`config.mk`:
```
export PLATFORM = ihp-sg13g2
export DESIGN_NAME = mcoc_uart_rx_abd
export DESIGN_NICKNAME = d
export VERILOG_FILES = /design/src/rtl/mcoc_uart_rx_abd.sv
export SDC_FILE = /design/constraint.sdc
export NUM_CORES = 1
export LEC_CHECK = 0
export BUFFER_PORTS_ARGS = -buffer_cell sg13g2_buf_2
export CAP_MARGIN = 10
export CORE_MARGIN = 18
export CORE_UTILIZATION = 60
export CTS_BUF_LIST = sg13g2_buf_16
export DETAILED_ROUTE_END_ITERATION = 10
export GPL_ROUTABILITY_DRIVEN = 1
export GPL_TIMING_DRIVEN = 0
export PLACE_DENSITY = 0.81
export SLEW_MARGIN = 20
export SYNTH_ARGS = -nofsm -noshare
export SYNTH_HDL_FRONTEND = slang
export SYNTH_SLANG_ARGS = --single-unit
```
`constraint.sdc`:
```
create_clock -name clk -period 5.1 [get_ports clk]
set_input_delay 0.765 -clock clk [delete_from_list [all_inputs] [get_ports clk]]
set_output_delay 0.765 -clock clk [all_outputs]
set_load 0.005 [all_outputs]
```
`src/rtl/mcoc_uart_rx_abd.sv`:
```
// UART 8N1 receiver with automatic baud detection, memory-mapped (ctl/baud/rdat/bres).
// Latency: a byte is posted one clk after its stop-bit mid-sample; reads are combinational.
// Backpressure: none. An unread byte is overwritten by the next one, and ORER records the loss.
//
// Ports:
//   clk, rst_n      system clock, asynchronous active-low reset
//   rxd             serial input (asynchronous, idle high)
//   adr/cs/rd/wr    register window: 0x0 ctl, 0x2 baud, 0x6 rdat, 0xe bres
//   wdat / rdat     write data / read data (rdat is 0 unless cs&rd)
//   irq             RAVL & RIE
module mcoc_uart_rx_abd #(
   parameter logic [15:0] RST_BAUD = 16'h09c3,
   parameter int          BRD_MIN  = 16
) (
   input  logic        clk,
   input  logic        rst_n,
   input  logic        rxd,
   input  logic [3:0]  adr,
   input  logic        cs,
   input  logic        rd,
   input  logic        wr,
   input  logic [15:0] wdat,
   output logic [15:0] rdat,
   output logic        irq
);

   localparam logic [15:0] BRD_MIN_W = 16'(BRD_MIN);

   localparam logic [3:0] ADR_CTL  = 4'h0;
   localparam logic [3:0] ADR_BAUD = 4'h2;
   localparam logic [3:0] ADR_RDAT = 4'h6;
   localparam logic [3:0] ADR_BRES = 4'he;

   typedef enum logic [1:0] {
      ST_IDLE,
      ST_START,
      ST_DATA,
      ST_STOP
   } state_t;

   // ------------------------------------------------------------------
   // Input synchronizer and edge detection
   // ------------------------------------------------------------------
   logic rx_meta;
   logic rxs;
   logic rxs_d;

   // Reset to the idle level so that leaving reset never looks like a start edge.
   always_ff @(posedge clk or negedge rst_n) begin
      if (!rst_n) begin
         rx_meta <= 1'b1;
         rxs     <= 1'b1;
         rxs_d   <= 1'b1;
      end else begin
         rx_meta <= rxd;
         rxs     <= rx_meta;
         rxs_d   <= rxs;
      end
   end

   logic rx_fall;
   logic rx_rise;

   assign rx_fall = rxs_d & ~rxs;
   assign rx_rise = ~rxs_d & rxs;

   // ------------------------------------------------------------------
   // Register access decode
   // ------------------------------------------------------------------
   logic wr_ctl;
   logic wr_baud;
   logic rd_rdat;

   assign wr_ctl  = cs & wr & (adr == ADR_CTL);
   assign wr_baud = cs & wr & (adr == ADR_BAUD);
   assign rd_rdat = cs & rd & (adr == ADR_RDAT);

   // ------------------------------------------------------------------
   // State
   // ------------------------------------------------------------------
   logic        rxe;
   logic        rie;
   logic        ravl;
   logic        orer;
   logic        brdf;
   logic        frer;
   logic [15:0] baud;
   logic [15:0] rx_data;
   logic [15:0] bres;
   logic [15:0] lw;

   state_t      state;
   logic [15:0] tmr;
   logic [2:0]  bitcnt;
   logic [7:0]  shreg;

   // ------------------------------------------------------------------
   // Receiver FSM
   // ------------------------------------------------------------------
   logic tmr_zero;
   logic deliver;

   assign tmr_zero = (tmr == 16'h0000);
   // Stop-bit sample point. Dropping RXE takes priority, so an aborted frame is never posted.
   assign deliver  = rxe & (state == ST_STOP) & tmr_zero;

   always_ff @(posedge clk or negedge rst_n) begin
      if (!rst_n) begin
         state  <= ST_IDLE;
         tmr    <= 16'h0000;
         bitcnt <= 3'd0;
         shreg  <= 8'h00;
      end else if (!rxe) begin
         state <= ST_IDLE;
      end else begin
         case (state)
            ST_IDLE: begin
               if (rx_fall) begin
                  // Half a bit time places every later sample near mid-bit.
                  tmr   <= baud >> 1;
                  state <= ST_START;
               end
            end
            ST_START: begin
               if (tmr_zero) begin
                  if (rxs) begin
                     state <= ST_IDLE;   // line is high again, so this was a false start
                  end else begin
                     tmr    <= baud;
                     bitcnt <= 3'd0;
                     state  <= ST_DATA;
                  end
               end else begin
                  tmr <= tmr - 16'd1;
               end
            end
            ST_DATA: begin
               if (tmr_zero) begin
                  // The line sends LSB first, so shift in from the top. After 8 bits the
                  // first bit has reached bit 0.
                  shreg <= {rxs, shreg[7:1]};
                  tmr   <= baud;
                  if (bitcnt == 3'd7) begin
                     state <= ST_STOP;
                  end else begin
                     bitcnt <= bitcnt + 3'd1;
                  end
               end else begin
                  tmr <= tmr - 16'd1;
               end
            end
            ST_STOP: begin
               if (tmr_zero) begin
                  state <= ST_IDLE;
               end else begin
                  tmr <= tmr - 16'd1;
               end
            end
            default: state <= ST_IDLE;
         endcase
      end
   end

   // ------------------------------------------------------------------
   // Baud-rate detector: width of each low pulse on the line
   // ------------------------------------------------------------------
   logic [15:0] lw_m1;
   logic        detect;

   assign lw_m1  = lw - 16'd1;
   // A pulse of at least BRD_MIN clocks that is shorter than any pulse seen so far.
   // Because lw >= BRD_MIN here, lw_m1 cannot wrap.
   assign detect = rx_rise & (lw >= BRD_MIN_W) & (lw_m1 < bres);

   always_ff @(posedge clk or negedge rst_n) begin
      if (!rst_n) begin
         lw <= 16'h0000;
      end else if (rx_rise) begin
         lw <= 16'h0000;
      end else if (!rxs && (lw != 16'hffff)) begin
         lw <= lw + 16'd1;
      end
   end

   // ------------------------------------------------------------------
   // Control, status and data registers
   // ------------------------------------------------------------------
   // In every sticky flag, a hardware set takes priority over a write-1-to-clear in the same
   // cycle, so an event is never lost.
   always_ff @(posedge clk or negedge rst_n) begin
      if (!rst_n) begin
         rxe     <= 1'b0;
         rie     <= 1'b0;
         ravl    <= 1'b0;
         orer    <= 1'b0;
         brdf    <= 1'b0;
         frer    <= 1'b0;
         baud    <= RST_BAUD;
         rx_data <= 16'h0000;
         bres    <= 16'hffff;
      end else begin
         if (wr_ctl) begin
            rxe <= wdat[1];
            rie <= wdat[0];
         end

         if (wr_baud) begin
            baud <= wdat;
         end

         // A byte posted in the same cycle as an rdat read keeps RAVL set.
         if (deliver) begin
            ravl    <= 1'b1;
            rx_data <= {8'h00, shreg};
         end else if (rd_rdat) begin
            ravl <= 1'b0;
         end

         // Overrun only when the previous byte is still unread and no read takes it this cycle.
         if (deliver && ravl && !rd_rdat) begin
            orer <= 1'b1;
         end else if (wr_ctl && wdat[6]) begin
            orer <= 1'b0;
         end

         // A low stop bit flags the frame, but the byte is still posted.
         if (deliver && !rxs) begin
            frer <= 1'b1;
         end else if (wr_ctl && wdat[4]) begin
            frer <= 1'b0;
         end

         // Clearing BRDF also restarts the measurement, unless a detection lands in the same cycle.
         if (detect) begin
            brdf <= 1'b1;
            bres <= lw_m1;
         end else if (wr_ctl && wdat[5]) begin
            brdf <= 1'b0;
            bres <= 16'hffff;
         end
      end
   end

   // ------------------------------------------------------------------
   // Read mux and interrupt
   // ------------------------------------------------------------------
   logic [15:0] ctl_word;
   logic [15:0] rd_mux;

   assign ctl_word = {8'h00, ravl, orer, brdf, frer, 2'b00, rxe, rie};

   always_comb begin
      rd_mux = 16'h0000;
      case (adr)
         ADR_CTL:  rd_mux = ctl_word;
         ADR_BAUD: rd_mux = baud;
         ADR_RDAT: rd_mux = rx_data;
         ADR_BRES: rd_mux = bres;
         default:  rd_mux = 16'h0000;
      endcase
   end

   assign rdat = (cs && rd) ? rd_mux : 16'h0000;
   assign irq  = ravl & rie;

endmodule
```
==> results.txt, run 1 <==
The clock tree synthesis step divided the H-tree into 4 levels. The worst hold path was traced through 0 stages. Final count of hold timing violations: 0. The die area is 29,930 um^2.

The worst path meets setup with 2.227 ns of slack. After floorplanning, the core was sized to cover 18,550 um^2. Measured against its own limit, the worst slew margin works out to 83.46%.

Sequential cells burn 48.6% of the power. After routing, the total negative slack on setup checks comes to 0 ns. Max-cap violations in this run came to 0. In this run, the clock network consumes 29.5% of the power. In this run the static leakage power is 434.7 nW. The clock reaches the later pin of the worst-skew pair after 0.22 ns.

The maximum clock insertion buffer count came out at 2. The net switching power figure was 0.6082 mW; the area growth from synthesis to final layout was 14.32%. The worst hold path belongs to the class reg2reg.

The pin count of the biggest net entering global routing was 17; the worst clock skew on the final layout was 0.01620 ns. The commonest cells after synthesis are sg13g2_dfrbpq_1 (94), sg13g2_nor2_1 (74), sg13g2_o21ai_1 (71). The congestion estimate from routability-driven global placement came to 0.5003. After synthesis, the cell types taking the most area are sg13g2_dfrbpq_1 (41%), sg13g2_o21ai_1 (5.7%), sg13g2_mux2_1 (5.2%). Across the placement rows, the number of tap cells is 0.

TritonCTS built the clock tree. The number of antenna violations at the first check in global routing was 0. The endpoint kind of the worst setup timing path is a flop. Clock tree synthesis selected as its root buffer the cell sg13g2_buf_16. The register bit count reported by yosys was 94; the total of warnings raised by yosys was 1. In the synthesized netlist, the number of instances is 783. After legalization and detailed placement, the total HPWL measured 20.56 mm.

The mapped netlist covers 11,260 um^2. The hold slack was 0.1933 ns; the power density of the placed cells was 186.6 nW/um^2. Of the total power, the share spent switching nets is 25.32%.

The area occupied by registers was 4605 um^2. For the via count of the first global-routing pass, the log shows 6,110. By instance count, the leading cell after synthesis is sg13g2_dfrbpq_1. The first detailed-routing pass ran for 4 iterations. The number of port buffers was 42. Among all flip-flop cells after synthesis, the most frequent one is sg13g2_dfrbpq_1. The element type at the critical path start was a flop. 43 I/O pins were placed. The number of max-fanout violations in the final report came out at 1.

The tools report the max-slew violation total from the final report as 0. The synthesized netlist contains 31 unique library cells. After clock tree synthesis, the clock-pin slew on the worst setup and hold paths is 0.02 ns. After floorplanning, the core was divided into 36 placement rows. Global routing used 11.83% of the available tracks across all layers.

Of the cells placed in the final design, the portion with a size suffix greater than 1 is 9.161%. The final critical path takes up 56.33% of the cycle. The filler cell count came out at 890.

The tree built by TritonCTS fans out to 94 sinks. Timing would allow up to 348.1 MHz. The final setup violation count came out at 0.

The overflow left after global routing was 0; the total routed wirelength was 26.34 mm. Prior to clock tree synthesis, the placed netlist has a worst setup slack of 2.295 ns. The shortest period the worst path allows is 2.873 ns. Counting the buffers created by CTS gives 17. Summing all placed instances gives a cell area of 12,090 um^2.

The die height is 173.0 um. The flow ran to the end, but the final reports show violations. The routed layout has 6,579 vias. After detailed routing, the number of remaining DRC violations is 0. The logs give 809 for the total nets after synthesis and 2.498 mV for the worst ir drop on vdd. Horizontal die dimension: 173.0 um. Combinational logic burns 21.9% of the power. Once layout is done, the placed cells without fillers occupy 12,880 um^2. The tools report the first-pass GRT wire length as 41.66 mm. Mean instance size in the synthesized netlist: 14.39 um^2. The sequential cell area fraction in the yosys report is 40.89%, and the number of setup buffers added after CTS is 0. The number of diodes added for antenna fixing is 0. Of all nets on the critical path, the largest fanout is 8. The top cell type by area accounts for 40.89% of the synthesized area. For the worst setup path, the data required time is 5.18 ns. Setup repair after global routing left no endpoint under its margin.

Of all cell types, the one taking the most synthesized area is sg13g2_dfrbpq_1. The initial utilization of the core area, before any placement, comes to 60.72%. The class of the most critical setup path is reg2reg. The final antenna-violating net count is 0. In the routed layout, each cell is associated on average with a via count of 7.262.

The run gives 605 as the DRC marker count from the first detailed-route iteration. At the pin with the least slew margin, the transition time is 0.4149 ns. The run gives 0 as the number of cells upsized or downsized after cts.

The run gives 2.96 ns as the signal arrival time at the worst endpoint. The number of cells on the worst reg-to-reg path is 15. The number of buffers inserted by hold repair at cts was 0; the area occupied by multi-input gates was 5900 um^2. The post-detailed-route wirelength per cell came out at 29.08 um. The checks that failed: fanout limit. Internal power comes to 1.794 mW. After the last flow step, the layout net total stands at 932.
==> stage by stage <==
stage                     total power, mW  utilization (%)  std cells
final                               2.402            69.42        906
after global routing                2.488            69.42        906
after CTS                           2.394            69.42        906
after detailed placement            1.682            65.20        887
after global placement              1.631            62.77        825
after floorplan                     1.514                -        783
==> cells by family after synthesis <==
kind of cell           synth area share (%)
AO/OA/AOI/OAI                         16.72
AND/OR/NAND/NOR                       27.53
flip-flops                            40.89
XOR/XNOR                              2.964
buffers and inverters                 6.734
multiplexers                          5.155
==> layout by cell type (no fill, tap or decap), types with 4 or more instances in the layout <==
| master | count |
|---|---|
| sg13g2_a21o_1 | 12 |
| sg13g2_a21oi_1 | 40 |
| sg13g2_nand3b_1 | 4 |
| sg13g2_or4_1 | 7 |
| sg13g2_nor2b_1 | 23 |
| sg13g2_buf_2 | 56 |
| sg13g2_and3_1 | 9 |
| sg13g2_xor2_1 | 7 |
| sg13g2_nand2b_1 | 16 |
| sg13g2_mux2_1 | 32 |
| sg13g2_o21ai_1 | 71 |
| sg13g2_nand2_1 | 64 |
| sg13g2_buf_4 | 5 |
| sg13g2_nand4_1 | 37 |
| sg13g2_nor4_1 | 6 |
| sg13g2_nand3_1 | 40 |
| sg13g2_inv_1 | 47 |
| sg13g2_nor2_1 | 74 |
| sg13g2_a221oi_1 | 14 |
| sg13g2_buf_1 | 102 |
| sg13g2_a22oi_1 | 48 |
| sg13g2_nor3_1 | 24 |
| sg13g2_dfrbpq_1 | 94 |
| sg13g2_buf_16 | 17 |
| sg13g2_and2_1 | 27 |
| sg13g2_xnor2_1 | 16 |
==> power groups by stage <==
stage                     sequential [mW]  combinational [mW]  clock (mW)
after global routing                 1.18               0.572       0.740
after CTS                            1.17               0.513       0.714
after floorplan                      1.15               0.363           0
after global placement               1.17               0.459           0
after detailed placement             1.17               0.508           0
final                                1.17               0.526       0.709
==> final cells by class <==
type / count / area share (%)
multi-input cells: 584 / 45.82
flip-flops and latches: 94 / 35.76
repair buffers: 104 / 6.453
clock buffers: 17 / 5.988
plain buffers: 60 / 3.988
inverters: 45 / 1.902
clock inverters: 2 / 0.08454
==> worst max-delay path, stage by stage (launching register included) <==
cell,delay [ns]
sg13g2_dfrbpq_1,0.17
sg13g2_buf_4,0.07
sg13g2_buf_1,0.15
sg13g2_nor4_2,0.38
sg13g2_buf_2,0.18
sg13g2_buf_1,0.19
sg13g2_nand4_1,0.22
sg13g2_xnor2_1,0.20
sg13g2_a21o_1,0.16
sg13g2_a221oi_1,0.11
sg13g2_buf_4,0.14
sg13g2_buf_1,0.19
sg13g2_buf_4,0.16
sg13g2_buf_1,0.19
sg13g2_nand4_1,0.15
sg13g2_nand4_1,0.08
==> metal layers <==
metal / wire length, um / part of all wire, % / track usage, %
Metal2: 12820 / 49 / 32.14
Metal4: 2990 / 11 / 1.019
Metal5: 112 / 0.43 / 0
Metal3: 10420 / 40 / 16.25
==> flip-flops by register name (all words and copies together) (netlist names), 2 cells and up <==
signal   count
bitcnt       3
lw          16
rx_data      8
bres        16
tmr         16
state        2
baud        16
shreg        8
==> worst paths after layout <==
kind	start	to	slack, ns
max in group asynchronous	rst_n	shreg[5]	3.10
min	rx_meta	rxs	0.19
max	lw[1]	bres[9]	2.23
min in group asynchronous	rst_n	tmr[9]	1.11
max reg2reg	lw[1]	bres[9]	2.23
min reg2reg	rx_meta	rxs	0.19
Note: power is estimated with default switching activity, not from simulation.
==> inputs of run 2 (changes only) <==
ABC_AREA = 1   (was not set)
CORE_UTILIZATION = 54   (was 60)
PLACE_DENSITY = 0.78   (was 0.81)
clock period = 2.4 ns   (was 5.1 ns; I/O delays follow)
==> results.txt, run 2 <==
Buffers inserted during clock tree synthesis total 17. The logs give 920 for the filler cell count and 9.232% for the total routing usage reported by global routing. The register bit count reported by yosys is 94. The detailed router finished its first iteration with 317 violations.

For the leakage power summed over all cells, the log shows 463.8 nW. Among all cell types in the netlist, the one instantiated most often is sg13g2_nand2_1. The final critical-path share of the clock period works out to 93.15%. For the total nets after synthesis, the log shows 728. The routed design could run at a clock period as short as 2.236 ns.

At the pin with the least slew margin, the transition time is 0.5501 ns. Global routing finished with a remaining overflow of 0. The checks that failed: fanout limit. Derived from the worst setup path, the maximum achievable clock frequency is 447.3 MHz. The final count of hold timing violations was 0; the worst-skew pair later-pin latency was 0.22 ns.

The area growth from synthesis to final layout is 16.35%, and the core region area is 17,720 um^2. The design internal power is 3.986 mW. Synthesis handed over a netlist of 702 instances. For this run, global-route usage on Metal3 was measured as 12.61%. STA classifies the critical path endpoint as a flop.

Global routing consumed, on the Metal2 layer, 25.34% of the routing resources. Leaving out fill and tap cells, the most frequent cells in the layout are sg13g2_nand2_1 (139), sg13g2_inv_1 (97), sg13g2_dfrbpq_1 (94). The count of unique library cells instantiated by Yosys is 30, and the mean instance size in the synthesized netlist is 13.91 um^2. The number of diodes added for antenna fixing came out at 0. For the global placement routability congestion, the log shows 0.4452.

In this run the power density over the cells is 463.8 nW/um^2. TritonCTS built the clock tree. The clock network accounts for 28.2% of the total power.

The maximum clock insertion buffer count was 2. The tools report the worst max-slew margin expressed relative to the limit as 78.06%. The total negative slack was 0 ns; the area occupied by registers was 4605 um^2. The first global-routing pass estimated 31.15 mm of wire. Registers are responsible for 50.7% of the overall power.

Summing every instance area after synthesis gives 9763 um^2. The floorplan has 35 rows. Max-slew violation total from the final report: 0. Among all flip-flop cells after synthesis, the most frequent one is sg13g2_dfrbpq_1. The register clock-pin slew on the reported worst setup and hold paths is 0.02 ns, and the overall via count from detail_route is 5,118. For the number of antenna violations at the first check in global routing, the log shows 0. Pin placement for this block handled 43 I/O pins. For this configuration, the core starts out at a cell density of 55.10%.

Per report_power, the combinational group accounts for 21.1% of the total. Dividing the detail-routed wire length by the instance count gives 23.52 um. For this run, the detailed router's first-pass iteration total came to 4. Remaining routing DRC violations: 0. In the routed layout, each cell is associated on average with a via count of 6.257. In this run the horizontal extent of the chip is 170.5 um. CTS saw 94 sinks.

The most utilized layer in the global route result is Metal2. In this run the worst path has a maximum fanout of 8. The count of nets left with antenna violations once routing finished came out at 0.

The dominant cell type by area after synthesis was sg13g2_dfrbpq_1. The H-tree was split into 4 levels. Number of port buffers: 42.

STA classifies the critical path startpoint as a flop. At the worst endpoint, the arrival time is 2.32 ns. In this run the power spent charging and discharging nets is 1.283 mW. Instance count along the most critical hold path: 0.

The tightest min-delay check is of the reg2reg type. Area occupied by multi-input gates: 4413 um^2. The post-layout utilization of the core is 64.12%, and the worst clock skew on the final layout is 0.007980 ns. After synthesis, the most frequently instantiated cells are sg13g2_nand2_1 (139), sg13g2_inv_1 (95), sg13g2_dfrbpq_1 (94).

Via count of the first global-routing pass: 4,935. The class of the most critical setup path is reg2reg. The number of placed instances, taps included, is 779. Data required time of the worst path: 2.48 ns.

Number of max-fanout violations in the final report: 1. For this block, the routed nets add up to 19.24 mm of wire. Die height: 170.5 um. The share of the synthesized area in the top cell type is 47.17%.

Counting cells, the worst reg-to-reg path comes to 16. Yosys attributes the largest share of cell area to sg13g2_dfrbpq_1 (47%), sg13g2_nand2_1 (10%), sg13g2_o21ai_1 (5.4%). The total of warnings raised by yosys is 1, and the number of tap instances is 0. The tools report the cell at the root of the clock tree as sg13g2_buf_16. For the final setup violation count, the log shows 0. The library cell used most frequently in the layout, excluding fill and tap cells, is sg13g2_nand2_1. Entering global routing, the biggest net connects 17 pins. Setup repair after global routing left no endpoint under its margin.

The run finished, with violations left. Global routing used 0.5519% of the available Metal4 tracks. In the final layout, the share of cells above drive strength 1 is 12.71%. Max-cap violations in this run came to 0.

After legalization and detailed placement, the total HPWL measured 14.94 mm. For the final cell count without fillers, the log shows 818. Sequential cells were found to cover 47.17% of the synthesized design area. The net switching share of the total power is 24.35%, and the die area is 29,060 um^2. VDD sags by at most 10.06 mV. For this run, the post-layout net count is 844.
run 2: cell count changes in the layout (fill, tap and decap cells not counted), sizes merged, moves of 13 or more:
| cell | change |
|---|---|
| a21oi | +15 |
| a221oi | -13 |
| a22oi | -18 |
| and2 | -23 |
| buf | -43 |
| inv | +51 |
| mux2 | -23 |
| nand2 | +80 |
| nand4 | -32 |
| nor2b | -13 |
| o21ai | -13 |
run 2: worst paths after layout:
| path | slack (ns) | from | end |
|---|---|---|---|
| min in group asynchronous | 0.49 | rst_n | tmr[8] |
| min reg2reg | 0.19 | rx_meta | rxs |
| max reg2reg | 0.16 | tmr[0] | tmr[7] |
| max | 0.16 | tmr[0] | tmr[7] |
| max in group asynchronous | 1.34 | rst_n | bres[9] |
| min | 0.19 | rx_meta | rxs |
run 2: power groups by stage:
stage	Clock [mW]	Sequential, mW	Combinational [mW]
6_report	1.49	2.67	1.11
2_1_floorplan	0	2.64	0.772
3_5_place_dp	0	2.69	1.01
4_1_cts	1.49	2.68	1.04
3_3_place_gp	0	2.68	0.951
5_1_grt	1.56	2.71	1.24
run 2: cell type report:
type / count / share of cell area [%]
Sequential cell: 94 / 40.54
Multi-Input combinational cell: 488 / 38.84
Inverter: 96 / 4.616
Buffer: 24 / 2.108
Clock inverter: 2 / 0.09583
Clock buffer: 17 / 6.788
Timing Repair Buffer: 97 / 7.012
run 2: timing repair:
action,4_1_cts,5_1_grt
pin swaps,4,12
gates resized for setup,0,11
setup buffers,6,14
gates cloned,0,0
endpoints found under the setup margin,32,48
hold buffers,0,0
run 2: cell families (layout without fill, tap and decap cells):
logic type,Yosys count,after routing,synth area share (%)
muxes,9,9,1.691
DFF,94,94,47.17
buffers and inverters,120,236,7.825
AOI/OAI and AO/OA,144,144,14.21
xor gates and xnor gates,16,16,2.379
and+or+nand+nor,319,319,26.73
run 2: critical path, cell delays in order (launching register included):
cell	delay, ns
sg13g2_dfrbpq_1	0.21
sg13g2_nor3_2	0.14
sg13g2_nand3_1	0.15
sg13g2_nor2_2	0.11
sg13g2_nand4_1	0.11
sg13g2_buf_2	0.11
sg13g2_nor2_2	0.08
sg13g2_nand4_1	0.17
sg13g2_or2_2	0.21
sg13g2_nor2_2	0.08
sg13g2_nand2_1	0.09
sg13g2_o21ai_1	0.15
sg13g2_nor2_1	0.07
sg13g2_buf_4	0.11
sg13g2_buf_4	0.09
sg13g2_buf_2	0.12
sg13g2_o21ai_1	0.11
run 2: metal layers:
metal	wire, um	vias to the layer above
Metal1	-	2608
Metal5	27	-
Metal3	7336	226
Metal4	1289	5
Metal2	10590	2279
run 2: metrics by stage:
| step | power (mW) | setup slack (ns) | area, um^2 | hold slack (ns) |
|---|---|---|---|---|
| after floorplan | 3.415 | 0.5088 | 9763 | 0.1836 |
| after global placement | 3.635 | 0.1798 | 10140 | 0.1882 |
| after detailed placement | 3.705 | -0.1267 | 10400 | 0.1902 |
| after CTS | 5.213 | 0.007408 | 11230 | 0.1971 |
| after global routing | 5.504 | 0.01335 | 11360 | 0.2019 |
| final | 5.269 | 0.1644 | 11360 | 0.1942 |
